This run uses the IHP SG13G2 PDK with a modified .lib file. The gates' delay, capacitance and power values were changed, so the results differ from those of the original IHP SG13G2. The other PDK files (.lef, .gds, wire RC) are unchanged.

[config.mk]
export PLATFORM = ihp-sg13g2
export DESIGN_NAME = reset_release_gather
export DESIGN_NICKNAME = d
export VERILOG_FILES = /design/src/rtl/reset_release_gather.sv
export SDC_FILE = /design/constraint.sdc
export NUM_CORES = 1
export LEC_CHECK = 0
export ABC_AREA = 1
export BUFFER_PORTS_ARGS = -buffer_cell sg13g2_buf_1
export CAP_MARGIN = 20
export CORE_UTILIZATION = 60
export CTS_BUF_LIST = sg13g2_buf_8
export DETAILED_ROUTE_END_ITERATION = 10
export LIB_FILES = /design/modified/sg13g2_stdcell_typ_1p20V_25C.lib
export PLACE_DENSITY = 0.85
export SLEW_MARGIN = 20
export SYNTH_ARGS = -nofsm -noshare
export SYNTH_HDL_FRONTEND = slang
export SYNTH_SLANG_ARGS = --single-unit
[constraint.sdc]
create_clock -name clock -period 2.2 [get_ports clock]
set_input_delay 0.55 -clock clock [delete_from_list [all_inputs] [get_ports clock]]
set_output_delay 0.55 -clock clock [all_outputs]
set_load 0.02 [all_outputs]
[src/rtl/reset_release_gather.sv]
// Releases N branch resets in a fixed staggered order and gathers their acknowledgements.
// Reports done when every branch has acked, or flags a timeout and re-asserts all resets.
module reset_release_gather #(
    parameter int N       = 5,
    parameter int STAGGER = 4,
    parameter int TIMEOUT = 256
) (
    input  logic         clock,
    input  logic         reset,
    input  logic         start,
    input  logic         abort,
    input  logic [N-1:0] branch_ack,
    output logic [N-1:0] branch_reset,
    output logic         done,
    output logic         timeout_err,
    output logic [N-1:0] pending
);

    localparam int CW = (STAGGER > 1) ? $clog2(STAGGER) : 1;
    localparam int TW = $clog2(TIMEOUT);
    localparam int IW = (N > 1) ? $clog2(N) : 1;

    typedef enum logic [2:0] {
        S_HOLD    = 3'd0,
        S_RELEASE = 3'd1,
        S_WAIT    = 3'd2,
        S_DONE    = 3'd3,
        S_ERR     = 3'd4
    } state_t;

    state_t         state_q, state_d;
    logic [IW-1:0]  idx_q, idx_d;
    logic [CW-1:0]  cnt_q, cnt_d;
    logic [TW-1:0]  timer_q, timer_d;
    logic [N-1:0]   branch_reset_q, branch_reset_d;
    logic [N-1:0]   pending_q, pending_d;
    logic           done_q, done_d;
    logic           timeout_err_q, timeout_err_d;
    logic [N-1:0]   ack_hit_s;
    logic [N-1:0]   pending_acked_s;

    // Only acks from branches already out of reset (as seen before the edge) count.
    assign ack_hit_s       = ~branch_reset_q & branch_ack;
    assign pending_acked_s = pending_q & ~ack_hit_s;

    // Next-state and output computation for the release sequencer.
    always_comb begin
        state_d        = state_q;
        idx_d          = idx_q;
        cnt_d          = cnt_q;
        timer_d        = timer_q;
        branch_reset_d = branch_reset_q;
        pending_d      = pending_q;
        done_d         = done_q;
        timeout_err_d  = timeout_err_q;

        if (abort) begin
            state_d        = S_HOLD;
            idx_d          = {IW{1'b0}};
            cnt_d          = {CW{1'b0}};
            timer_d        = {TW{1'b0}};
            branch_reset_d = {N{1'b1}};
            pending_d      = {N{1'b1}};
            done_d         = 1'b0;
            timeout_err_d  = 1'b0;
        end else begin
            case (state_q)
                S_HOLD: begin
                    if (start) begin
                        state_d = S_RELEASE;
                        idx_d   = {IW{1'b0}};
                        cnt_d   = {CW{1'b0}};
                    end else begin
                        state_d = S_HOLD;
                    end
                end
                S_RELEASE: begin
                    pending_d = pending_acked_s;
                    if (cnt_q == CW'(STAGGER - 1)) begin
                        cnt_d = {CW{1'b0}};
                        for (int i = 0; i < N; i++) begin
                            branch_reset_d[i] = (idx_q == IW'(i)) ? 1'b0 : branch_reset_q[i];
                        end
                        if (idx_q == IW'(N - 1)) begin
                            state_d = S_WAIT;
                            idx_d   = {IW{1'b0}};
                            timer_d = {TW{1'b0}};
                        end else begin
                            idx_d = idx_q + IW'(1);
                        end
                    end else begin
                        cnt_d = cnt_q + CW'(1);
                    end
                end
                S_WAIT: begin
                    pending_d = pending_acked_s;
                    timer_d   = timer_q + TW'(1);
                    // Completion is tested first so a last ack on the timeout edge still wins.
                    if (pending_acked_s == {N{1'b0}}) begin
                        state_d = S_DONE;
                        done_d  = 1'b1;
                        timer_d = {TW{1'b0}};
                    end else if (timer_q == TW'(TIMEOUT - 1)) begin
                        state_d        = S_ERR;
                        timeout_err_d  = 1'b1;
                        branch_reset_d = {N{1'b1}};
                        timer_d        = {TW{1'b0}};
                    end else begin
                        state_d = S_WAIT;
                    end
                end
                S_DONE: begin
                    state_d = S_DONE;
                end
                S_ERR: begin
                    state_d = S_ERR;
                end
                default: begin
                    state_d        = S_HOLD;
                    idx_d          = {IW{1'b0}};
                    cnt_d          = {CW{1'b0}};
                    timer_d        = {TW{1'b0}};
                    branch_reset_d = {N{1'b1}};
                    pending_d      = {N{1'b1}};
                    done_d         = 1'b0;
                    timeout_err_d  = 1'b0;
                end
            endcase
        end
    end

    // State and output registers; reset puts every branch back into reset immediately.
    always_ff @(posedge clock or negedge reset) begin
        if (!reset) begin
            state_q        <= S_HOLD;
            idx_q          <= {IW{1'b0}};
            cnt_q          <= {CW{1'b0}};
            timer_q        <= {TW{1'b0}};
            branch_reset_q <= {N{1'b1}};
            pending_q      <= {N{1'b1}};
            done_q         <= 1'b0;
            timeout_err_q  <= 1'b0;
        end else begin
            state_q        <= state_d;
            idx_q          <= idx_d;
            cnt_q          <= cnt_d;
            timer_q        <= timer_d;
            branch_reset_q <= branch_reset_d;
            pending_q      <= pending_d;
            done_q         <= done_d;
            timeout_err_q  <= timeout_err_d;
        end
    end

    assign branch_reset = branch_reset_q;
    assign done         = done_q;
    assign timeout_err  = timeout_err_q;
    assign pending      = pending_q;

endmodule

[ihp-sg13g2_excerpts/config.mk]
# From ihp-sg13g2/config.mk (excerpt)
# A value set with ?= is a default, which the design's own settings replace.
export DONT_USE_CELLS += \
sg13g2_lgcp_1 \
sg13g2_sighold \
sg13g2_slgcp_1 \
sg13g2_dfrbp_2
export CORE_MARGIN ?= 17.5
export PLACE_DENSITY ?= 0.65
export MIN_ROUTING_LAYER    ?= Metal2
export MAX_ROUTING_LAYER    ?= Metal5
[ihp-sg13g2_excerpts/tech.lef]
# From ihp-sg13g2/lef/sg13g2_tech.lef (excerpt)
LAYER Metal1
  TYPE ROUTING ;
  DIRECTION HORIZONTAL ;
  PITCH 0.42 ;
  WIDTH 0.16 ;
END Metal1
LAYER Metal2
  TYPE ROUTING ;
  DIRECTION VERTICAL ;
  PITCH 0.48 ;
  WIDTH 0.20 ;
END Metal2
LAYER Metal3
  TYPE ROUTING ;
  DIRECTION HORIZONTAL ;
  PITCH 0.42 ;
  WIDTH 0.20 ;
END Metal3
LAYER Metal4
  TYPE ROUTING ;
  DIRECTION VERTICAL ;
  PITCH 0.48 ;
  WIDTH 0.20 ;
END Metal4
LAYER Metal5
  TYPE ROUTING ;
  DIRECTION HORIZONTAL ;
  PITCH 0.42 ;
  WIDTH 0.20 ;
END Metal5
# From ihp-sg13g2/lef/sg13g2_stdcell.lef (excerpt)
SITE CoreSite
  CLASS CORE ;
  SIZE 0.48 BY 3.78 ;
END CoreSite
[ihp-sg13g2_excerpts/setRC.tcl]
# From ihp-sg13g2/setRC.tcl (excerpt)
# kohm/um and pF/um, for estimates until the routed wires are extracted.
set_layer_rc -layer Metal2 -resistance 2.53519E-03 -capacitance 1.69121E-04
set_layer_rc -layer Metal3 -resistance 1.54329E-03 -capacitance 1.82832E-04
set_layer_rc -layer Metal4 -resistance 6.31424E-04 -capacitance 1.66454E-04
set_layer_rc -layer Metal5 -resistance 6.84051E-04 -capacitance 8.57431E-05
set_wire_rc -signal -resistance 2.07259E-03 -capacitance 1.73072E-04
set_wire_rc -clock -resistance 2.48603E-03 -capacitance 1.44812E-04
[ihp-sg13g2_excerpts/modified/cells.lib]
/* modified .lib: these are not the original PDK's values */
/* Excerpt of the modified library that the flow read. Cells: for some kinds of gate, the type with
   the most instances after synthesis of run 1. Some cells of the worst setup path after layout of
   run 1 are included. Some of that path's arcs have their delay table, with only the index points
   near the path's slews and loads. The other tables are samples, cut to their first index points.
   Other cells, attributes and tables are omitted. */
/* /design/modified/sg13g2_stdcell_typ_1p20V_25C.lib (modified) */
library (sg13g2_stdcell_typ_1p20V_25C) {
  delay_model : table_lookup;
  capacitive_load_unit (1,pf);
  leakage_power_unit : "1pW";
  time_unit : "1ns";
  voltage_unit : "1V";
  input_threshold_pct_fall : 50;
  input_threshold_pct_rise : 50;
  nom_voltage : 1.2;
  output_threshold_pct_fall : 50;
  output_threshold_pct_rise : 50;
  slew_lower_threshold_pct_fall : 20;
  slew_lower_threshold_pct_rise : 20;
  slew_upper_threshold_pct_fall : 80;
  slew_upper_threshold_pct_rise : 80;
  power_lut_template (POWER_7x7ds1) {
    variable_1 : input_transition_time;
    variable_2 : total_output_net_capacitance;
  }
  lu_table_template (TIMING_DELAY_7x7ds1) {
    variable_1 : input_net_transition;
    variable_2 : total_output_net_capacitance;
  }
  power_lut_template (passive_POWER_7x1ds1) {
    variable_1 : input_transition_time;
  }
  cell (sg13g2_a21oi_1) {
    area : 9.072;
    cell_leakage_power : 91.5816;
    pin (Y) {
      direction : "output";
      function : "!((A1*A2)+B1)";
      timing () {
        related_pin : "A1";
        timing_sense : negative_unate;
        timing_type : combinational;
        cell_rise (TIMING_DELAY_7x7ds1) {
          index_1 ("0.0186, 0.0966");
          index_2 ("0.001, 0.0234");
          values ( \
            "0.0520703, 0.19836", \
            "0.0806391, 0.23439" \
          );
        }
      }
    }
    pin (A1) {
      direction : "input";
      capacitance : 0.00437018;
    }
    pin (A2) {
      direction : "input";
      capacitance : 0.00442176;
    }
    pin (B1) {
      direction : "input";
      capacitance : 0.00417352;
    }
  }
  cell (sg13g2_and2_1) {
    area : 9.072;
    cell_leakage_power : 67.4289;
    pin (X) {
      direction : "output";
      function : "(A*B)";
      timing () {
        related_pin : "A";
        timing_sense : positive_unate;
        timing_type : combinational;
        cell_rise (TIMING_DELAY_7x7ds1) {
          index_1 ("0.0186, 0.0966, 0.174");
          index_2 ("0.001, 0.0234");
          values ( \
            "0.0550269, 0.112118", \
            "0.0817444, 0.139643", \
            "0.0992771, 0.157862" \
          );
        }
      }
    }
    pin (A) {
      direction : "input";
      capacitance : 0.00279682;
    }
    pin (B) {
      direction : "input";
      capacitance : 0.00278973;
    }
  }
  cell (sg13g2_buf_1) {
    area : 7.2576;
    pin (X) {
      direction : "output";
      function : "A";
      timing () {
        related_pin : "A";
        timing_sense : positive_unate;
        timing_type : combinational;
        cell_rise (TIMING_DELAY_7x7ds1) {
          index_1 ("0.0186, 0.0966");
          index_2 ("0.001, 0.0234");
          values ( \
            "0.0437368, 0.101477", \
            "0.0730174, 0.131321" \
          );
        }
      }
    }
    pin (A) {
      direction : "input";
      capacitance : 0.00303294;
    }
  }
  cell (sg13g2_dfrbpq_1) {
    area : 48.9888;
    cell_leakage_power : 326.73;
    pin (Q) {
      direction : "output";
      function : "IQ";
      timing () {
        related_pin : "CLK";
        timing_sense : non_unate;
        timing_type : rising_edge;
        cell_rise (TIMING_DELAY_7x7ds1) {
          index_1 ("0.0186, 0.0966, 0.174");
          index_2 ("0.001, 0.0234");
          values ( \
            "0.0953503, 0.135149", \
            "0.118269, 0.158418", \
            "0.133927, 0.174003" \
          );
        }
      }
    }
    pin (CLK) {
      direction : "input";
      capacitance : 0.00293586;
      internal_power () {
        rise_power (passive_POWER_7x1ds1) {
          index_1 ("0.0186, 0.0966, 0.174");
          values ( \
            "0.01889, 0.0182295, 0.0182746" \
          );
        }
      }
    }
    pin (D) {
      direction : "input";
      capacitance : 0.0015048;
    }
    pin (RESET_B) {
      direction : "input";
      capacitance : 0.00539186;
    }
    ff (IQ,IQN) {
      clear : "RESET_B'";
      clocked_on : "CLK";
      next_state : "D";
    }
  }
  cell (sg13g2_inv_1) {
    area : 5.4432;
    cell_leakage_power : 29.6115;
    pin (Y) {
      direction : "output";
      function : "!(A)";
    }
    pin (A) {
      direction : "input";
      capacitance : 0.00418648;
    }
  }
  cell (sg13g2_inv_2) {
    area : 7.2576;
    pin (Y) {
      direction : "output";
      function : "!(A)";
      timing () {
        related_pin : "A";
        timing_sense : negative_unate;
        timing_type : combinational;
        cell_fall (TIMING_DELAY_7x7ds1) {
          index_1 ("0.0186, 0.0966, 0.174");
          index_2 ("0.001, 0.0468, 0.078");
          values ( \
            "0.0190331, 0.0788336, 0.116772", \
            "0.0376399, 0.128974, 0.170544", \
            "0.0472584, 0.166309, 0.215173" \
          );
        }
      }
    }
    pin (A) {
      direction : "input";
      capacitance : 0.00828532;
    }
  }
  cell (sg13g2_inv_4) {
    area : 10.8864;
    pin (Y) {
      direction : "output";
      function : "!(A)";
      timing () {
        related_pin : "A";
        timing_sense : negative_unate;
        timing_type : combinational;
        cell_fall (TIMING_DELAY_7x7ds1) {
          index_1 ("0.174, 0.3294");
          index_2 ("0.001, 0.0936");
          values ( \
            "0.0439273, 0.16679", \
            "0.0548403, 0.222701" \
          );
        }
      }
    }
    pin (A) {
      direction : "input";
      capacitance : 0.0163828;
    }
  }
  cell (sg13g2_nand2_1) {
    area : 7.2576;
    cell_leakage_power : 64.184;
    pin (Y) {
      direction : "output";
      function : "!(A*B)";
      timing () {
        related_pin : "A";
        timing_sense : negative_unate;
        timing_type : combinational;
        cell_fall (TIMING_DELAY_7x7ds1) {
          index_1 ("0.0186, 0.0966");
          index_2 ("0.001, 0.0234");
          values ( \
            "0.0304508, 0.125383", \
            "0.0534605, 0.167255" \
          );
        }
      }
      internal_power () {
        related_pin : "B";
        rise_power (POWER_7x7ds1) {
          index_1 ("0.0186, 0.0966");
          index_2 ("0.001, 0.0234, 0.039");
          values ( \
            "0.00351021, 0.00377571, 0.0037313", \
            "0.0032357, 0.00353075, 0.0035401" \
          );
        }
      }
    }
    pin (A) {
      direction : "input";
      capacitance : 0.00308795;
    }
    pin (B) {
      direction : "input";
      capacitance : 0.00318659;
    }
  }
  cell (sg13g2_nor2_1) {
    area : 7.2576;
    cell_leakage_power : 38.1448;
    pin (Y) {
      direction : "output";
      function : "!(A+B)";
      internal_power () {
        related_pin : "B";
        rise_power (POWER_7x7ds1) {
          index_1 ("0.0186, 0.0966, 0.174");
          index_2 ("0.001, 0.0234");
          values ( \
            "0.00281261, 0.00333868", \
            "0.00270757, 0.00301975", \
            "0.0029016, 0.0029919" \
          );
        }
      }
    }
    pin (A) {
      direction : "input";
      capacitance : 0.00395288;
    }
    pin (B) {
      direction : "input";
      capacitance : 0.00379478;
    }
  }
  cell (sg13g2_nor2_2) {
    area : 10.8864;
    pin (Y) {
      direction : "output";
      function : "!(A+B)";
      timing () {
        related_pin : "B";
        timing_sense : negative_unate;
        timing_type : combinational;
        cell_rise (TIMING_DELAY_7x7ds1) {
          index_1 ("0.0966, 0.174");
          index_2 ("0.039, 0.0648");
          values ( \
            "0.149338, 0.211845", \
            "0.176313, 0.240541" \
          );
        }
      }
    }
    pin (A) {
      direction : "input";
      capacitance : 0.00754432;
    }
    pin (B) {
      direction : "input";
      capacitance : 0.00728562;
    }
  }
  cell (sg13g2_o21ai_1) {
    area : 9.072;
    cell_leakage_power : 103.845;
    pin (Y) {
      direction : "output";
      function : "!((A1+A2)*B1)";
      timing () {
        related_pin : "A2";
        timing_sense : negative_unate;
        timing_type : combinational;
        cell_rise (TIMING_DELAY_7x7ds1) {
          index_1 ("0.0186, 0.0966");
          index_2 ("0.001, 0.0234");
          values ( \
            "0.0567293, 0.209873", \
            "0.0852605, 0.244432" \
          );
        }
      }
    }
    pin (A1) {
      direction : "input";
      capacitance : 0.00509104;
    }
    pin (A2) {
      direction : "input";
      capacitance : 0.00504431;
    }
    pin (B1) {
      direction : "input";
      capacitance : 0.00484654;
    }
  }
  cell (sg13g2_xnor2_1) {
    area : 14.5152;
    cell_leakage_power : 122.703;
    pin (Y) {
      direction : "output";
      function : "!(A^B)";
      timing () {
        related_pin : "A";
        timing_sense : non_unate;
        timing_type : combinational;
        cell_rise (TIMING_DELAY_7x7ds1) {
          index_1 ("0.0186, 0.0966");
          index_2 ("0.001, 0.0234, 0.039");
          values ( \
            "0.0598357, 0.205057, 0.303982", \
            "0.0901316, 0.240441, 0.339767" \
          );
        }
      }
    }
    pin (A) {
      direction : "input";
      capacitance : 0.00646506;
    }
    pin (B) {
      direction : "input";
      capacitance : 0.00585156;
    }
  }
}
The following results are with the modified .lib, not the original.
[After elaboration in Yosys (flattened, before gate mapping)]
Cells that the tools add are included.
Word-level totals
  RAM bits: 0
  output and inout port bits: 12
  input bits: 9
  memories: 0
  logic and storage cells: 101
  bits in registers: 28
  bits in read-only memories: 0
  bits in latches: 0
Operators by class
  multiply operators: 0
  magnitude comparators: 0
  div/mod/pow operators: 0
  bitwise logic cells: 4
  multiplexer cells: 41
  eq/ne operators: 23
  reductions and logical operators: 18
  $add $sub $neg: 3
  shifts and indexed selects: 0
Operators by type and width (number)
  $mux W8: 5
  $ne A3 B3 Y1 const B: 10
  $mux W3: 9
  $mux W5: 5
  $reduce_and A5 Y1: 5
  $pmux W8 S3: 1
  $pmux W3 S5: 1
  $pmux W5 S3: 1
  $eq A3 B2 Y1 const B: 4
  $mux W1: 11
  $and A5 B5 Y5: 2
  $not A5 Y5: 2
  $pmux W5 S2: 1
  $pmux W3 S3: 1
  $reduce_and A3 Y1: 3
  $add A8 B1 Y8 const B: 1
  $eq A8 B8 Y1 const B: 1
  $eq A3 B1 Y1 const B: 2
  $eq A3 B3 Y1 const B: 2
  $logic_not A3 Y1: 2
  $mux W2: 3
  $ne A2 B1 Y1 const B: 3
  $pmux W2 S3: 1
  $reduce_and A2 Y1: 3
  8 further kinds: 10

[Longest topological paths before layout]
Gate-level depths: netlist of run 1.
  word-level depth: 8
  depth in mapped cells: 11
  depth with buffers taken out: 11

[Worst setup path before layout of run 1]
No wires, ideal clock.
  path type: input -> register
  start point: input abort
  end point: register timer_q[5]
  data required time: 2.123 ns
  cell stages on the path: 8
  setup time: 0.077 ns
  arrival: 1.287 ns
  setup slack: 0.835 ns
  cell sequence: nor2_1 nand3_1 inv_2 o21ai_1 nand2_2 nor2_2 and2_1 o21ai_1
On the way
  cells in the longest elaborated chain, start to end: 2
  elaborated cells between the ends (all ways): 5
  those cells by class: eq/ne: 3; mux: 1; reduce/logical: 1
RTL lines
  start, declared: line 11  | input logic abort,
  $ne A3 B3 Y1 (no source line) / $ne A2 B1 Y1 (equally long branches)
  $reduce_and A3 Y1 (no source line)
  end signal, assigned: line 138  | timer_q <= {TW{1'b0}};
  end signal, assigned: line 147  | timer_q <= timer_d;
  end, declared: line 34  | logic [TW-1:0] timer_q, timer_d;
Parallel ways exist; a longest one is shown, timed or not.
A chain may end at the register's enable or synchronous reset.

[Worst setup path after layout of run 1]
  start point: input abort
  end point: register timer_q[7]
The elaborated chain is that of the path after synthesis.

[Cells and area after synthesis of run 1, for the excerpt's cell types]
Cells by type
  inv_1: number 31, area 168.7 µm²
  dfrbpq_1: number 28, area 1371.7 µm²
  nor2_1: number 27, area 196.0 µm²
  nand2_1: number 24, area 174.2 µm²
  o21ai_1: number 14, area 127.0 µm²
  a21oi_1: number 11, area 99.8 µm²
  nor2_2: number 3, area 32.7 µm²
  inv_2: number 3, area 21.8 µm²
  inv_4: number 2, area 21.8 µm²
  xnor2_1: number 1, area 14.5 µm²
  and2_1: number 1, area 9.1 µm²
  other types (11): number 40, area 411.8 µm²
  all cells: number 185, area 2648.9 µm²

[Worst setup path after layout of run 1, arc by arc]
With extracted wires. A load is pins plus wire; the timer also models wire resistance, so a delay can differ from the table's value at that load.
Launch
  path type: input -> register
  input arrival: 0.5500 ns
Arcs
  buf_1: pins A to X, transitions rise to rise, wire delay to the input 0.0001 ns, slew at the input 0.0001 ns, fanout 3, output load 0.0174 pF, cell delay 0.0789 ns, arrival at the output 0.6290 ns
  nor2_1: pins B to Y, transitions rise to fall, wire delay to the input 0.0002 ns, slew at the input 0.0687 ns, fanout 1, output load 0.0057 pF, cell delay 0.0412 ns, arrival at the output 0.6704 ns
  nand3_1: pins A to Y, transitions fall to rise, wire delay to the input 0.0001 ns, slew at the input 0.0281 ns, fanout 5, output load 0.0327 pF, cell delay 0.1214 ns, arrival at the output 0.7919 ns
  inv_2: pins A to Y, transitions rise to fall, wire delay to the input 0.0003 ns, slew at the input 0.1509 ns, fanout 2, output load 0.0121 pF, cell delay 0.0712 ns, arrival at the output 0.8634 ns
  o21ai_1: pins B1 to Y, transitions fall to rise, wire delay to the input 0.0001 ns, slew at the input 0.0493 ns, fanout 3, output load 0.0141 pF, cell delay 0.0830 ns, arrival at the output 0.9465 ns
  nand2_2: pins A to Y, transitions rise to fall, wire delay to the input 0.0001 ns, slew at the input 0.1645 ns, fanout 5, output load 0.0276 pF, cell delay 0.1429 ns, arrival at the output 1.0895 ns
  nor2_2: pins B to Y, transitions fall to rise, wire delay to the input 0.0002 ns, slew at the input 0.1167 ns, fanout 7, output load 0.0502 pF, cell delay 0.1832 ns, arrival at the output 1.2729 ns
  inv_4: pins A to Y, transitions rise to fall, wire delay to the input 0.0008 ns, slew at the input 0.1850 ns, fanout 5, output load 0.0281 pF, cell delay 0.0815 ns, arrival at the output 1.3552 ns
  o21ai_1: pins A2 to Y, transitions fall to rise, wire delay to the input 0.0002 ns, slew at the input 0.0586 ns, fanout 1, output load 0.0041 pF, cell delay 0.0928 ns, arrival at the output 1.4482 ns
  nand2_1: pins A to Y, transitions rise to fall, wire delay to the input 0.0000 ns, slew at the input 0.0779 ns, fanout 1, output load 0.0047 pF, cell delay 0.0659 ns, arrival at the output 1.5142 ns
End of the path
  arrival: 1.5143 ns
  data required time: 2.2584 ns
  setup slack: 0.7441 ns

The following results are with the modified .lib, not the original.
==> results list, run 1 <==
- The worst setup path is launched from an input pin.
* Max-Cap Viols: 0
- Initial core utilization: 0.6269
* Worst path required time: 2.26 ns
- The first detailed-routing pass ran for 4 iterations.
- The initial antenna violation count is 0.
* Worst hold-check slack: 0.2121 ns
- After layout, the design draws a total of 2.429 mW.
* Maximum number of pins on one net before global-route repair: 9
- Total negative setup slack: 0 ns
* Post-CTS sizing: 0
- The most used flip-flop cell after synthesis is sg13g2_dfrbpq_1.
- STA puts the critical path data arrival time at 1.51 ns.
- Root buffer selected by CTS: sg13g2_buf_8
* Number of I/O pins: 21
- Cell accounting for the most synthesized area: sg13g2_dfrbpq_1
- The worst setup path is captured at a flop.
- Across the placement rows, the number of tap cells is 0.
* Commonest cells in the netlist: sg13g2_inv_1, sg13g2_dfrbpq_1, sg13g2_nor2_1
* Total length of routed Metal3 wires: 1650 um
- Average wire per standard cell: 20.22 um
- Detailed router's first-iteration violation count: 93
* Vias per std cell: 5.920
- Setup violations remaining at the end of the flow were counted as 0.
- H-tree levels: 2
- Maximum VDD drop: 5.760 mV
- The max-fanout violation count is 0.
- Fraction of final layout cells sized beyond drive strength 1: 0.1127
- Summing all placed instances gives a cell area of 2816 um^2.
- Unrepaired setup endpoints after global routing: no
* Count of buffers from port buffering: 20
- Via count: roughly 1.3k
* Global route total overflow: 0
- Averaged over all synthesized cells, the footprint is 14.32 um^2.
* RD Place Congestion: 0.4986
- Total CTS buffers: 5
- The final layout contains routed wiring with a total length of 4307 um.
* Maximum clock skew at final layout: between 0.002 and 0.0025 ns
- Post-route ant nets: 0
- Combined area of all synthesized cells: 2649 um^2
* Total number of placement rows: 17
- Summing all non-filler instances in the final layout gives an area of 2934 um^2.
- Counting every instance in the synthesized netlist gives 185.
* Time the worst path needs with I/O delays and setup: 1.456 ns
- Synth warnings: 1
- Synthesized Nets: 194
- Of all nets on the critical path, the largest fanout is 7.
* Standby leakage power: between 50 and 60 nW
- Wire segments on Metal4 add up to between 200 and 250 um in the final route.
* Floorplan die width: 101.4 um
- Clock input transition at the sequential cells of the worst setup and hold paths: 0.03 ns
- Slew Viols, Final: 0
* Half-perimeter wire length after detailed placement: ~3500 um
- The first global-routing pass estimated 7509 um of wire.
* Buffers from clock root to sink, at most: 2
- Count of nets after finishing: 224
- The number of setup buffers added after CTS is 0.
- Max_slew headroom: 0.8902
* Dominant cell by count in the synthesized netlist: sg13g2_inv_1
* Worst-case setup margin in the final layout: 0.7441 ns
- Clock insertion delay at the later pin of the skew report: ~0.13 ns
* Flip-flop and latch count after synthesis: 28
- For this design, the sink count on the clock tree is 28.
- Cts hold-fix bufs: 0
- Overall die area: 10290 um^2
- The path class of the tightest hold or removal check is flop to flop.
- The run finished with clean final reports.
* Layout-stage area growth over the synthesis result: 10.75%
- Derived from the worst setup path, the maximum achievable clock frequency is 0.6869 GHz.
- Share of Yosys cell area claimed by the top area cell type: 0.5178
- The critical path is of the input pin to flop type.
- Worst-margin pin slew: about 0.28 ns
- For this run, design rule violations remaining after detail routing come to 0.
- The repair_antennas step left the layout with diodes totalling 0.
- Of the available clock period, the critical path in the final layout requires 0.6618.
- Across every metal layer, demand over resource in global routing totals 0.06576.
- CORE AREA: approximately 4200 um^2
- In the post-synthesis netlist, the biggest area contributors are sg13g2_dfrbpq_1, sg13g2_nor2_1, sg13g2_nand2_1.
- The count of final hold-check violations is 0.
- Die Height: 101.4 um
- Vias in the first global route: 1275
- Power density over cell area: 828.0 nW/um^2
- Wl on Metal2: 2433 um
- Post-Place Worst Slack: between 0.6 and 0.7 ns
- Portion of the post-synthesis area used by sequential elements: 0.5178
- In this run, distinct cell masters in the synthesized netlist total 22.
- TritonCTS built the clock tree.
path summary, 6_finish.rpt:
kind / startpoint / to / slack (ns) / depth (start not counted)
worst min-delay path: timeout_err$_DFFE_PN0P_ / timeout_err$_DFFE_PN0P_ / 0.21 / 2
worst min register to register: timeout_err$_DFFE_PN0P_ / timeout_err$_DFFE_PN0P_ / 0.21 / 2
worst max register to register: timer_q[0]$_DFFE_PN0P_ / branch_reset[3]$_DFFE_PN1P_ / 1.08 / 9
min in group asynchronous: reset / branch_reset[2]$_DFFE_PN1P_ / 0.64 / 1
worst max-delay path: abort / timer_q[7]$_DFFE_PN0P_ / 0.74 / 10
max in group asynchronous: reset / timer_q[4]$_DFFE_PN0P_ / 1.07 / 3
layout make-up:
class	instances	area, um^2
sequential	28	1372
multi-input combinational	121	1065
fill	216	1292
clock buffer	5	117.9
inverter	36	212.3
timing repair buffer	23	166.9
metal layers:
metal,global-route usage,part of all wire,vias up
Metal1,-,-,661
Metal2,0.1888,0.56,560
Metal3,0.08637,0.38,40
Metal4,0.002818,0.052,0
Metal5,0,0,-
state kept, by name (all words and copies together) (netlist names):
register      cells
branch_reset      5
timeout_err       1
timer_q           8
pending           5
done              1
cnt_q             2
state_q           3
idx_q             3
report_power, final:
group | total (mW) | switching, mW | internal (mW)
sequential | 1.53 | 0.0574 | 1.48
combinational | 0.591 | 0.372 | 0.220
clock | 0.303 | 0.125 | 0.178
total | 2.43 | 0.554 | 1.88
layout by cell type, fill, tap and decap left out, types with 5 or more instances in the layout:
cell type,instances
sg13g2_nand3_1,5
sg13g2_nand2_2,6
sg13g2_dfrbpq_1,28
sg13g2_nor2_1,27
sg13g2_buf_8,5
sg13g2_inv_1,31
sg13g2_buf_1,23
sg13g2_nor3_1,7
sg13g2_o21ai_1,14
sg13g2_nand2_1,24
sg13g2_nor2b_1,11
sg13g2_a21oi_1,11
worst max-delay path, stage by stage:
cell and delay (ns):
sg13g2_buf_1 0.08, sg13g2_nor2_1 0.04, sg13g2_nand3_1 0.12, sg13g2_inv_2 0.07
sg13g2_o21ai_1 0.08, sg13g2_nand2_2 0.14, sg13g2_nor2_2 0.18, sg13g2_inv_4 0.08
sg13g2_o21ai_1 0.09, sg13g2_nand2_1 0.07
cells by family after synthesis:
logic type | after synthesis | synth area share
and+or+nand+nor | 91 | 0.2932
buffers and inverters | 36 | 0.08014
AOI/OAI and AO/OA | 29 | 0.1034
DFF | 28 | 0.5178
xor gates and xnor gates | 1 | 0.005480
per-stage QoR:
stage,cells,utilization
after floorplan,185,-
after global routing,213,0.6943
after CTS,213,0.6943
final,213,0.6943
after global placement,208,0.6664
after detailed placement,208,0.6664
(Power assumes the default switching activity.)
==> run 2, diff against run 1 <==
--- a/config.mk
+++ b/config.mk
@@ -5,14 +5,14 @@
 export SDC_FILE = /design/constraint.sdc
 export NUM_CORES = 1
 export LEC_CHECK = 0
-export ABC_AREA = 1
+export ABC_AREA = 0
 export BUFFER_PORTS_ARGS = -buffer_cell sg13g2_buf_1
 export CAP_MARGIN = 20
-export CORE_UTILIZATION = 60
+export CORE_UTILIZATION = 53
 export CTS_BUF_LIST = sg13g2_buf_8
 export DETAILED_ROUTE_END_ITERATION = 10
 export LIB_FILES = /design/modified/sg13g2_stdcell_typ_1p20V_25C.lib
-export PLACE_DENSITY = 0.85
+export PLACE_DENSITY = 0.78
 export SLEW_MARGIN = 20
 export SYNTH_ARGS = -nofsm -noshare
 export SYNTH_HDL_FRONTEND = slang
==> constraint.sdc (replaced) <==
create_clock -name clock -period 1.2 [get_ports clock]
set_input_delay 0.3 -clock clock [delete_from_list [all_inputs] [get_ports clock]]
set_output_delay 0.3 -clock clock [all_outputs]
set_load 0.02 [all_outputs]
The following results are with the modified .lib, not the original.
==> run 2 against run 1 <==
  * Final cell count rose by 8.0%
  * Synthesized cell count fell by 2.2%
  * Combinational power fell by 17%
  * Largest cell class unchanged
  * Highest routed layer unchanged
==> results list, run 2 <==
- Total CTS buffers: 5 (unchanged)
- Synthesized Nets: 190 (was 194)
* CORE AREA: 4932 um^2 (was 4226 um^2)
- Worst path required time: 1.26 ns (was 2.26 ns)
- The total length of routed wires is 5050 um (was 4307 um).
* Wl on Metal2: 2718 um (was 2433 um)
* Internal Dissipation: 2.890 mW (was 1.875 mW)
- Total global-route track usage: 0.06312 (was 0.06576)
- Floorplan die width: 108.1 um (was 101.4 um)
* Type of origin of the critical path: input pin (unchanged)
* Initial antenna violation count: 0 (unchanged)
* Cell accounting for the most synthesized area: sg13g2_dfrbpq_1 (unchanged)
- The switching power as a share of total power is 0.1655 (was 0.2280).
* Top post-synthesis cells by area: sg13g2_dfrbpq_1, sg13g2_o21ai_1, sg13g2_a21oi_1 (was sg13g2_dfrbpq_1, sg13g2_nor2_1, sg13g2_nand2_1)
- The arrival time reported for the critical path endpoint came to 1.17 ns (was 1.51 ns).
- Number of flip-flops under the largest register name: 8 (unchanged)
* Result of the run: complete, no violations (unchanged)
* Max_slew headroom: 0.9162 (was 0.8902)
* Overall die area: 11690 um^2 (was 10290 um^2)
- The number of design-rule violations left by the first detailed-router iteration is 84 (was 93).
- Sequential group share of total power: 0.698 (was 0.632)
* Antenna fix cells: 0 (unchanged)
* Combinational cell fraction of total power: 0.141 (was 0.243)
- Worst hold path class: flop to flop (unchanged)
- Maximum operating frequency: about 0.9 GHz
- Via count: 1424 (was 1261)
- H-tree levels: 2 (unchanged)
- Max-Cap Viols: 0 (unchanged)
- Net Sw Power: 0.5732 mW (was 0.5540 mW)
- The setup violation total in the final timing report came to 0 (unchanged).
- The routed length on Metal3 is 2232 um (was 1650 um).
- Average cell area after synthesis: 15.65 um^2 (was 14.32 um^2)
- The global-route wire length before repair was 8568 um (was 7509 um).
- Largest Register: timer_q (unchanged)
- The synthesized area was 2832 um^2 (was 2649 um^2).
* Dominant cell by count in the synthesized netlist: sg13g2_dfrbpq_1 (was sg13g2_inv_1)
* Flip-flop and latch count after synthesis: 28 (unchanged)
- The total count of max-transition violations in the final report was 0 (unchanged).
- Worst Setup Path Type: input pin to flop (unchanged)
- Portion of the post-synthesis area used by sequential elements: 0.4843 (was 0.5178)
- Number of I/O pins: 21 (unchanged)
* RD Place Congestion: 0.4957 (was 0.4986)
* Initial core utilization: 0.5743 (was 0.6269)
- The post-CTS setup buffer count came to 0 (unchanged).
- Maximum clock skew at final layout: 0.001628 ns (was 0.002015 ns)
- Final Cycle Share: 0.9302
- Most used cells in the layout excluding fill and tap cells: sg13g2_buf_1, sg13g2_dfrbpq_1, sg13g2_o21ai_1 (was sg13g2_inv_1, sg13g2_dfrbpq_1, sg13g2_nor2_1)
- Power density over cell area: 1056 nW/um^2 (was 828.0 nW/um^2)
- The clock slew at the register clock pins of the worst setup and hold paths was 0.03 ns (about the same).
- The hold buffer count at cts was 0 (unchanged).
- Unrepaired setup endpoints after global routing: no (unchanged)
* Number of max-fanout violations in the final report: 0 (unchanged)
- Root buffer selected by CTS: sg13g2_buf_8 (unchanged)
- Subtracting the final worst setup slack from the clock period gives 1.116 ns.
- Most used DFF post-synth: sg13g2_dfrbpq_1 (unchanged)
- The number of placement rows came to 18 (was 17).
- Global route total overflow: 0 (unchanged)
- The Metal4 wirelength from detailed routing was 100 um (was 223 um).
- The layout-stage area growth over the synthesis result was 15.76% (was 10.75%).
- Average wire per standard cell: 21.96 um (was 20.22 um)
- DRC violations left: 0 (unchanged)
* Kind of end point of the critical path: flop (unchanged)
- The share of final-layout standard cells stronger than drive strength 1 came to 0.07826 (was 0.1127).
* Commonest cells in the netlist: sg13g2_dfrbpq_1, sg13g2_o21ai_1, sg13g2_a21oi_1 (was sg13g2_inv_1, sg13g2_dfrbpq_1, sg13g2_nor2_1)
- The number of buffers added on ports came to 20 (unchanged).
- Standby leakage power: 76.58 nW (was 58.45 nW)
* Maximum number of pins on one net before global-route repair: 9 (unchanged)
- Die Height: 108.1 um (was 101.4 um)
- The maximum vdd drop was 7.490 mV (was 5.760 mV).
* Number of non-filler instances in the completed layout: 230 (was 213)
- The number of tap cells inserted was 0 (unchanged).
- The count of mapped cells out of synthesis is 181 (was 185).
- The via count of the first global-routing pass came to 1469 (was 1275).
- Clk sink count: 28 (unchanged)
* Share of Yosys cell area claimed by the top area cell type: 0.4843 (was 0.5178)
- The net count reported at finish was 241 (was 224).
* Count of distinct cell types in the synthesized netlist: 27 (was 22)
- Post-route ant nets: 0 (unchanged)
* Worst-margin pin slew: 0.2101 ns (was 0.2754 ns)
* Post-layout utilization of the core: 0.6648 (was 0.6943)
- The most common library cell in the layout ignoring fill and taps is sg13g2_buf_1 (was sg13g2_inv_1).
- The clock share of power is 0.161 (was 0.125).
* CTS tree: built (unchanged)
- Number of hold-slack violations in the final timing report: 0 (unchanged)
- First-pass detailed-route iteration total: 4 (unchanged)
- Clock insertion delay at the later pin of the skew report: 0.13 ns (about the same)
- The final worst hold slack came to 0.2204 ns (was 0.2121 ns).
- The detail-routed via count per cell came to 6.191 (was 5.920).
- The number of placed instances with taps included is 225 (was 208).
* Highest fanout seen on the critical path: 4 (was 7)
- The count of instances resized after the clock tree is built came to 0 (unchanged).
- The synthesis warning total came to 1 (unchanged).
- Buffers from clock root to sink, at most: 2 (unchanged)
* Half-perimeter wire length after detailed placement: 3991 um (was 3466 um)
[run 2: power by group through the flow]
stage / Combinational (mW) / Sequential, mW / Clock (mW)
3_3_place_gp: 0.475 / 2.43 / 0
6_report: 0.489 / 2.42 / 0.557
2_1_floorplan: 0.358 / 2.42 / 0
4_1_cts: 0.489 / 2.42 / 0.565
3_5_place_dp: 0.485 / 2.44 / 0
5_1_grt: 0.533 / 2.42 / 0.599
[run 2: area by class of cell]
| cell class | instances | area [um^2] |
|---|---|---|
| Clock buffer | 5 | 117.9 |
| Timing Repair Buffer | 50 | 391.9 |
| Fill cell | 248 | 1653 |
| Inverter | 13 | 70.76 |
| Sequential cell | 28 | 1372 |
| Multi-Input combinational cell | 134 | 1326 |
[run 2: path summary, 6_finish.rpt]
path | from | endpoint | slack [ns] | cells after the start
worst max-delay path | branch_ack[0] | timer_q[2]$_DFFE_PN0P_ | 0.08 | 8
worst min register to register | cnt_q[1]$_DFFE_PN0P_ | cnt_q[1]$_DFFE_PN0P_ | 0.22 | 1
max in group asynchronous | reset | branch_reset[2]$_DFFE_PN1P_ | 0.52 | 2
min in group asynchronous | reset | cnt_q[0]$_DFFE_PN0P_ | 0.42 | 1
worst max register to register | state_q[0]$_DFFE_PN0P_ | timer_q[2]$_DFFE_PN0P_ | 0.11 | 6
worst min-delay path | cnt_q[1]$_DFFE_PN0P_ | cnt_q[1]$_DFFE_PN0P_ | 0.22 | 1
[run 2: layer usage]
metal | global-route usage | part of all wire
Metal2 | 0.1626 | 0.54
Metal3 | 0.09820 | 0.44
Metal4 | 0 | 0.020
Metal5 | 0 | 0
[run 2: logic make-up (layout without fill, tap and decap cells)]
logic type,Yosys count,after routing,share of synthesized area
AOI/OAI and AO/OA,51,51,0.1915
buffers and inverters,19,68,0.04741
DFF,28,28,0.4843
muxes,1,1,0.006406
and+or+nand+nor,82,82,0.2703
[run 2: through the flow]
step                      power [mW]   TNS (ns)  setup WS [ns]  instance area (um^2)
after CTS                      3.470          0        0.09068                  3279
final                          3.463          0        0.08373                  3279
after global placement         2.904          0       0.007068                  3161
after global routing           3.557          0        0.03535                  3279
after floorplan                2.774  -0.007486      -0.007486                  2832
after detailed placement       2.921   -0.02230       -0.01914                  3161
[run 2: critical path: stages]
cell and delay (ns):
sg13g2_buf_1 0.07, sg13g2_a21oi_2 0.08, sg13g2_or3_2 0.19, sg13g2_o21ai_1 0.10
sg13g2_buf_2 0.10, sg13g2_buf_2 0.09, sg13g2_o21ai_1 0.08, sg13g2_a21o_1 0.16
==> run 3, diff against run 2 <==
--- a/config.mk
+++ b/config.mk
@@ -8,11 +8,10 @@
 export ABC_AREA = 0
 export BUFFER_PORTS_ARGS = -buffer_cell sg13g2_buf_1
 export CAP_MARGIN = 20
-export CORE_UTILIZATION = 53
+export CORE_UTILIZATION = 26
 export CTS_BUF_LIST = sg13g2_buf_8
 export DETAILED_ROUTE_END_ITERATION = 10
 export LIB_FILES = /design/modified/sg13g2_stdcell_typ_1p20V_25C.lib
-export PLACE_DENSITY = 0.78
 export SLEW_MARGIN = 20
 export SYNTH_ARGS = -nofsm -noshare
 export SYNTH_HDL_FRONTEND = slang
==> constraint.sdc (replaced) <==
create_clock -name clock -period 1 [get_ports clock]
set_input_delay 0.25 -clock clock [delete_from_list [all_inputs] [get_ports clock]]
set_output_delay 0.25 -clock clock [all_outputs]
set_load 0.02 [all_outputs]
The following results are with the modified .lib, not the original.
==> run 3 against run 2 <==
  * Worst setup slack worse by 0.072 ns
  * First-iteration DRC count down 11%
  * Sequential power increased by 19%
  * Sequential cell count did not move
  * Critical endpoint is now timer_q[1]$_DFFE_PN0P_
==> results list, run 3 (synthesis results as in run 2) <==
- The total via count after detailed routing is 1536 (was 1424).
- Half-perimeter wire length after detailed placement: 4325 um (was 3991 um)
- In the finished design, the share of the clock period the worst path needs comes to 0.9878.
- The maximum root-to-sink buffer count came to 2 (unchanged).
- The clock share of power was 0.158 (was 0.161).
- First-pass detailed-route iteration total: 4 (unchanged)
- Slowest CP cell: sg13g2_or3_2 (unchanged)
* Combinational cell fraction of total power: 0.169 (was 0.141)
- The die area was 19420 um^2 (was 11690 um^2).
* Detailed router's first-iteration violation count: 75 (was 84)
- The layout-stage area growth over the synthesis result came to 27.99% (was 15.76%).
- Total design power: 4.302 mW (was 3.463 mW)
- Net Sw Power: 0.7415 mW (was 0.5732 mW)
- Total negative setup slack: 0 ns (unchanged)
* Unrepaired setup endpoints after global routing: yes (was no)
* Worst hold path class: flop to flop (unchanged)
- Most used cells in the layout excluding fill and tap cells: sg13g2_buf_1, sg13g2_dfrbpq_1, sg13g2_o21ai_1 (unchanged).
* Vias in the first global route: 1552 (was 1469)
- Largest Register: timer_q (unchanged)
* Number of max-fanout violations in the final report: 0 (unchanged)
* Clock input transition at the sequential cells of the worst setup and hold paths: 0.03 ns (about the same)
* Post-Place Worst Slack: -0.1648 ns (was -0.01914 ns)
- Number of I/O pins: 21 (unchanged)
- The final critical-path setup slack is 0.01219 ns (was 0.08373 ns).
- The count of final hold-check violations was 0 (unchanged).
- The critical path start-end classification is input pin to flop (unchanged).
* CP delay by family, top: compound AO/OA/AOI/OAI gates (unchanged)
- End point of the critical path: timer_q[1]$_DFFE_PN0P_ (was timer_q[2]$_DFFE_PN0P_)
- Count of nets after finishing: 267 (was 241)
* Maximum VDD drop: 8.759 mV (was 7.490 mV)
* Result of the run: complete, no violations (unchanged)
- The placer's final routability congestion estimate was 0.4574 (was 0.4957).
* Total number of placement rows: 27 (was 18)
- The worst path in the final design needs a cycle of 0.9878 ns, including I/O delays and setup.
- The number of tap cells inserted was 0 (unchanged).
- The worst-case register-to-register setup slack is 0.03 ns (was 0.11 ns).
* Worst reg2reg startpoint: branch_reset[0]$_DFFE_PN1P_ (was state_q[0]$_DFFE_PN0P_)
- The total stage count of the critical path was 8 (unchanged).
* Die Height: 139.4 um (was 108.1 um)
- Sequential group share of total power: 0.672 (was 0.698)
- Initial antenna violation count: 0 (unchanged)
* Crit path buf inv count: 3 (unchanged)
- H-tree levels: 2 (unchanged)
- Total CTS buffers: 5 (unchanged)
- Number of flip-flops under the largest register name: 8 (unchanged)
- Worst Reg2Reg Path Length in Cells: 7 (was 6)
- The CTS tree is built (unchanged).
- Total global-route track usage: 0.03930 (was 0.06312)
* Power density over cell area: 1187 nW/um^2 (was 1056 nW/um^2)
- The required time at the endpoint of the critical path came to 1.06 ns (was 1.26 ns).
- Root buffer selected by CTS: sg13g2_buf_8 (unchanged)
* Cts hold-fix bufs: 0 (unchanged)
- Kind of end point of the critical path: flop (unchanged)
- The area of all placed cells without fillers is 3625 um^2 (was 3279 um^2).
- Type of origin of the critical path: input pin (unchanged)
* Clock insertion delay at the later pin of the skew report: 0.13 ns (about the same)
* Count of buffers from port buffering: 20 (unchanged)
* CORE AREA: 10580 um^2 (was 4932 um^2)
- The most common library cell in the layout ignoring fill and taps is sg13g2_buf_1 (unchanged).
* Maximum operating frequency: 1.012 GHz
- Wire length of the first global-routing pass: 8971 um (was 8568 um)
- Initial core utilization: 0.2677 (was 0.5743)
- Sw Share: 0.1723 (was 0.1655)
- Worst-margin pin slew: 0.2086 ns (was 0.2101 ns)
- The average wire length per cell after detail routing is 21.39 um (was 21.96 um).
- Largest stage delay on the critical path: 0.20 ns (was 0.19 ns)
- Total wire length: 5477 um (was 5050 um)
* Worst setup path start: branch_ack[1] (was branch_ack[0])
* Max_slew headroom: 0.9168 (was 0.9162)
* Standby leakage power: 287.0 nW (was 76.58 nW)
- The total number of clock tree sinks came to 28 (unchanged).
- Maximum clock skew at final layout: 0.001377 ns (was 0.001628 ns)
- The horizontal extent of the die came to 139.4 um (was 108.1 um).
* Fraction of final layout cells sized beyond drive strength 1: 0.1445 (was 0.07826)
- Critical path data arrival time: 1.05 ns (was 1.17 ns)
- The maximum number of pins on one net before global-route repair came to 9 (unchanged).
- Post-layout utilization of the core: 0.3426 (was 0.6648)
- The number of antenna-violating nets in the routed design was 0 (unchanged).
- Slew Viols, Final: 0 (unchanged)
- The sum of overflow across all layers after global routing came to 0 (unchanged).
* Area after DPL: 3373 um^2 (was 3161 um^2)
- Highest fanout seen on the critical path: 8 (was 4)
* Critical register-to-register path endpoint: timer_q[1]$_DFFE_PN0P_ (was timer_q[2]$_DFFE_PN0P_)
- Final setup vio count: 0 (unchanged)
- Antenna fix cells: 0 (unchanged)
- Cell chain of the critical path: buf_16 -> a21oi_2 -> or3_2 -> o21ai_1 -> buf_4 -> buf_8 -> nor3_2 -> a21o_1 (was buf_1 -> a21oi_2 -> or3_2 -> o21ai_1 -> buf_2 -> buf_2 -> o21ai_1 -> a21o_1)
* Vias per std cell: 6.000 (was 6.191)
- Max-Cap Viols: 0 (unchanged)
- Internal Dissipation: 3.561 mW (was 2.890 mW)
- DRC violations left: 0 (unchanged)
==> run 3: changes by cell type in the layout (fill, tap and decap cells not counted), sizes merged <==
cell and delta:
buf +26
==> run 3: power groups by stage <==
stage / Sequential (mW) / Combinational (mW) / Clock (mW)
detailed placement: 2.91 / 0.670 / 0
floorplan: 2.90 / 0.435 / 0
global placement: 2.91 / 0.658 / 0
CTS: 2.89 / 0.688 / 0.693
finish: 2.89 / 0.728 / 0.682
global route: 2.90 / 0.794 / 0.740
==> run 3: how the worst min path moves through the flow <==
stage / endpoint / start / slack [ns] / depth (start not counted)
5_1_grt: cnt_q[1]$_DFFE_PN0P_ / cnt_q[1]$_DFFE_PN0P_ / 0.22 / 1
4_1_cts: cnt_q[1]$_DFFE_PN0P_ / cnt_q[1]$_DFFE_PN0P_ / 0.21 / 1
2_1_floorplan: cnt_q[1]$_DFFE_PN0P_ / cnt_q[1]$_DFFE_PN0P_ / 0.19 / 1
3_5_place_dp: cnt_q[1]$_DFFE_PN0P_ / cnt_q[1]$_DFFE_PN0P_ / 0.21 / 1
3_3_place_gp: cnt_q[1]$_DFFE_PN0P_ / cnt_q[1]$_DFFE_PN0P_ / 0.20 / 1
6_report: cnt_q[1]$_DFFE_PN0P_ / cnt_q[1]$_DFFE_PN0P_ / 0.21 / 1
==> run 3: timing repair <==
item	in CTS	in global routing
pin swaps	4	10
resized for setup	5	13
endpoints found under the setup margin	5	14
setup buffers	0	1
endpoints found under the hold margin	0	0
==> run 3: metrics by stage <==
step                      hold WS (ns)  instances
after CTS                       0.2123        255
final                           0.2082        256
after global placement          0.2042        250
after floorplan                 0.1892        181
after detailed placement        0.2059        250
after global routing            0.2197        256
==> run 3: metal layers <==
| layer | global-route usage | up-vias | wire [um] |
|---|---|---|---|
| Metal2 | 0.1005 | 702 | 3057 |
| Metal4 | 0.0009613 | 2 | 44 |
| Metal1 | - | 816 | - |
| Metal5 | 0 | - | 8 |
| Metal3 | 0.06075 | 16 | 2367 |
==> run 3: final cells by class <==
| class | instances | area (um^2) |
|---|---|---|
| Timing Repair Buffer | 76 | 689.5 |
| Clock buffer | 5 | 117.9 |
| Inverter | 13 | 70.76 |
| Multi-Input combinational cell | 134 | 1374 |
| Sequential cell | 28 | 1374 |
| Fill cell | 704 | 6956 |
==> run 3: worst reg2reg max path: stages, from the launching register on <==
cell and delay (ns):
sg13g2_dfrbpq_1 0.14, sg13g2_a21oi_2 0.07, sg13g2_or3_2 0.19, sg13g2_o21ai_1 0.14, sg13g2_buf_4 0.15, sg13g2_buf_8 0.07
sg13g2_nor3_2 0.02, sg13g2_a21o_1 0.11
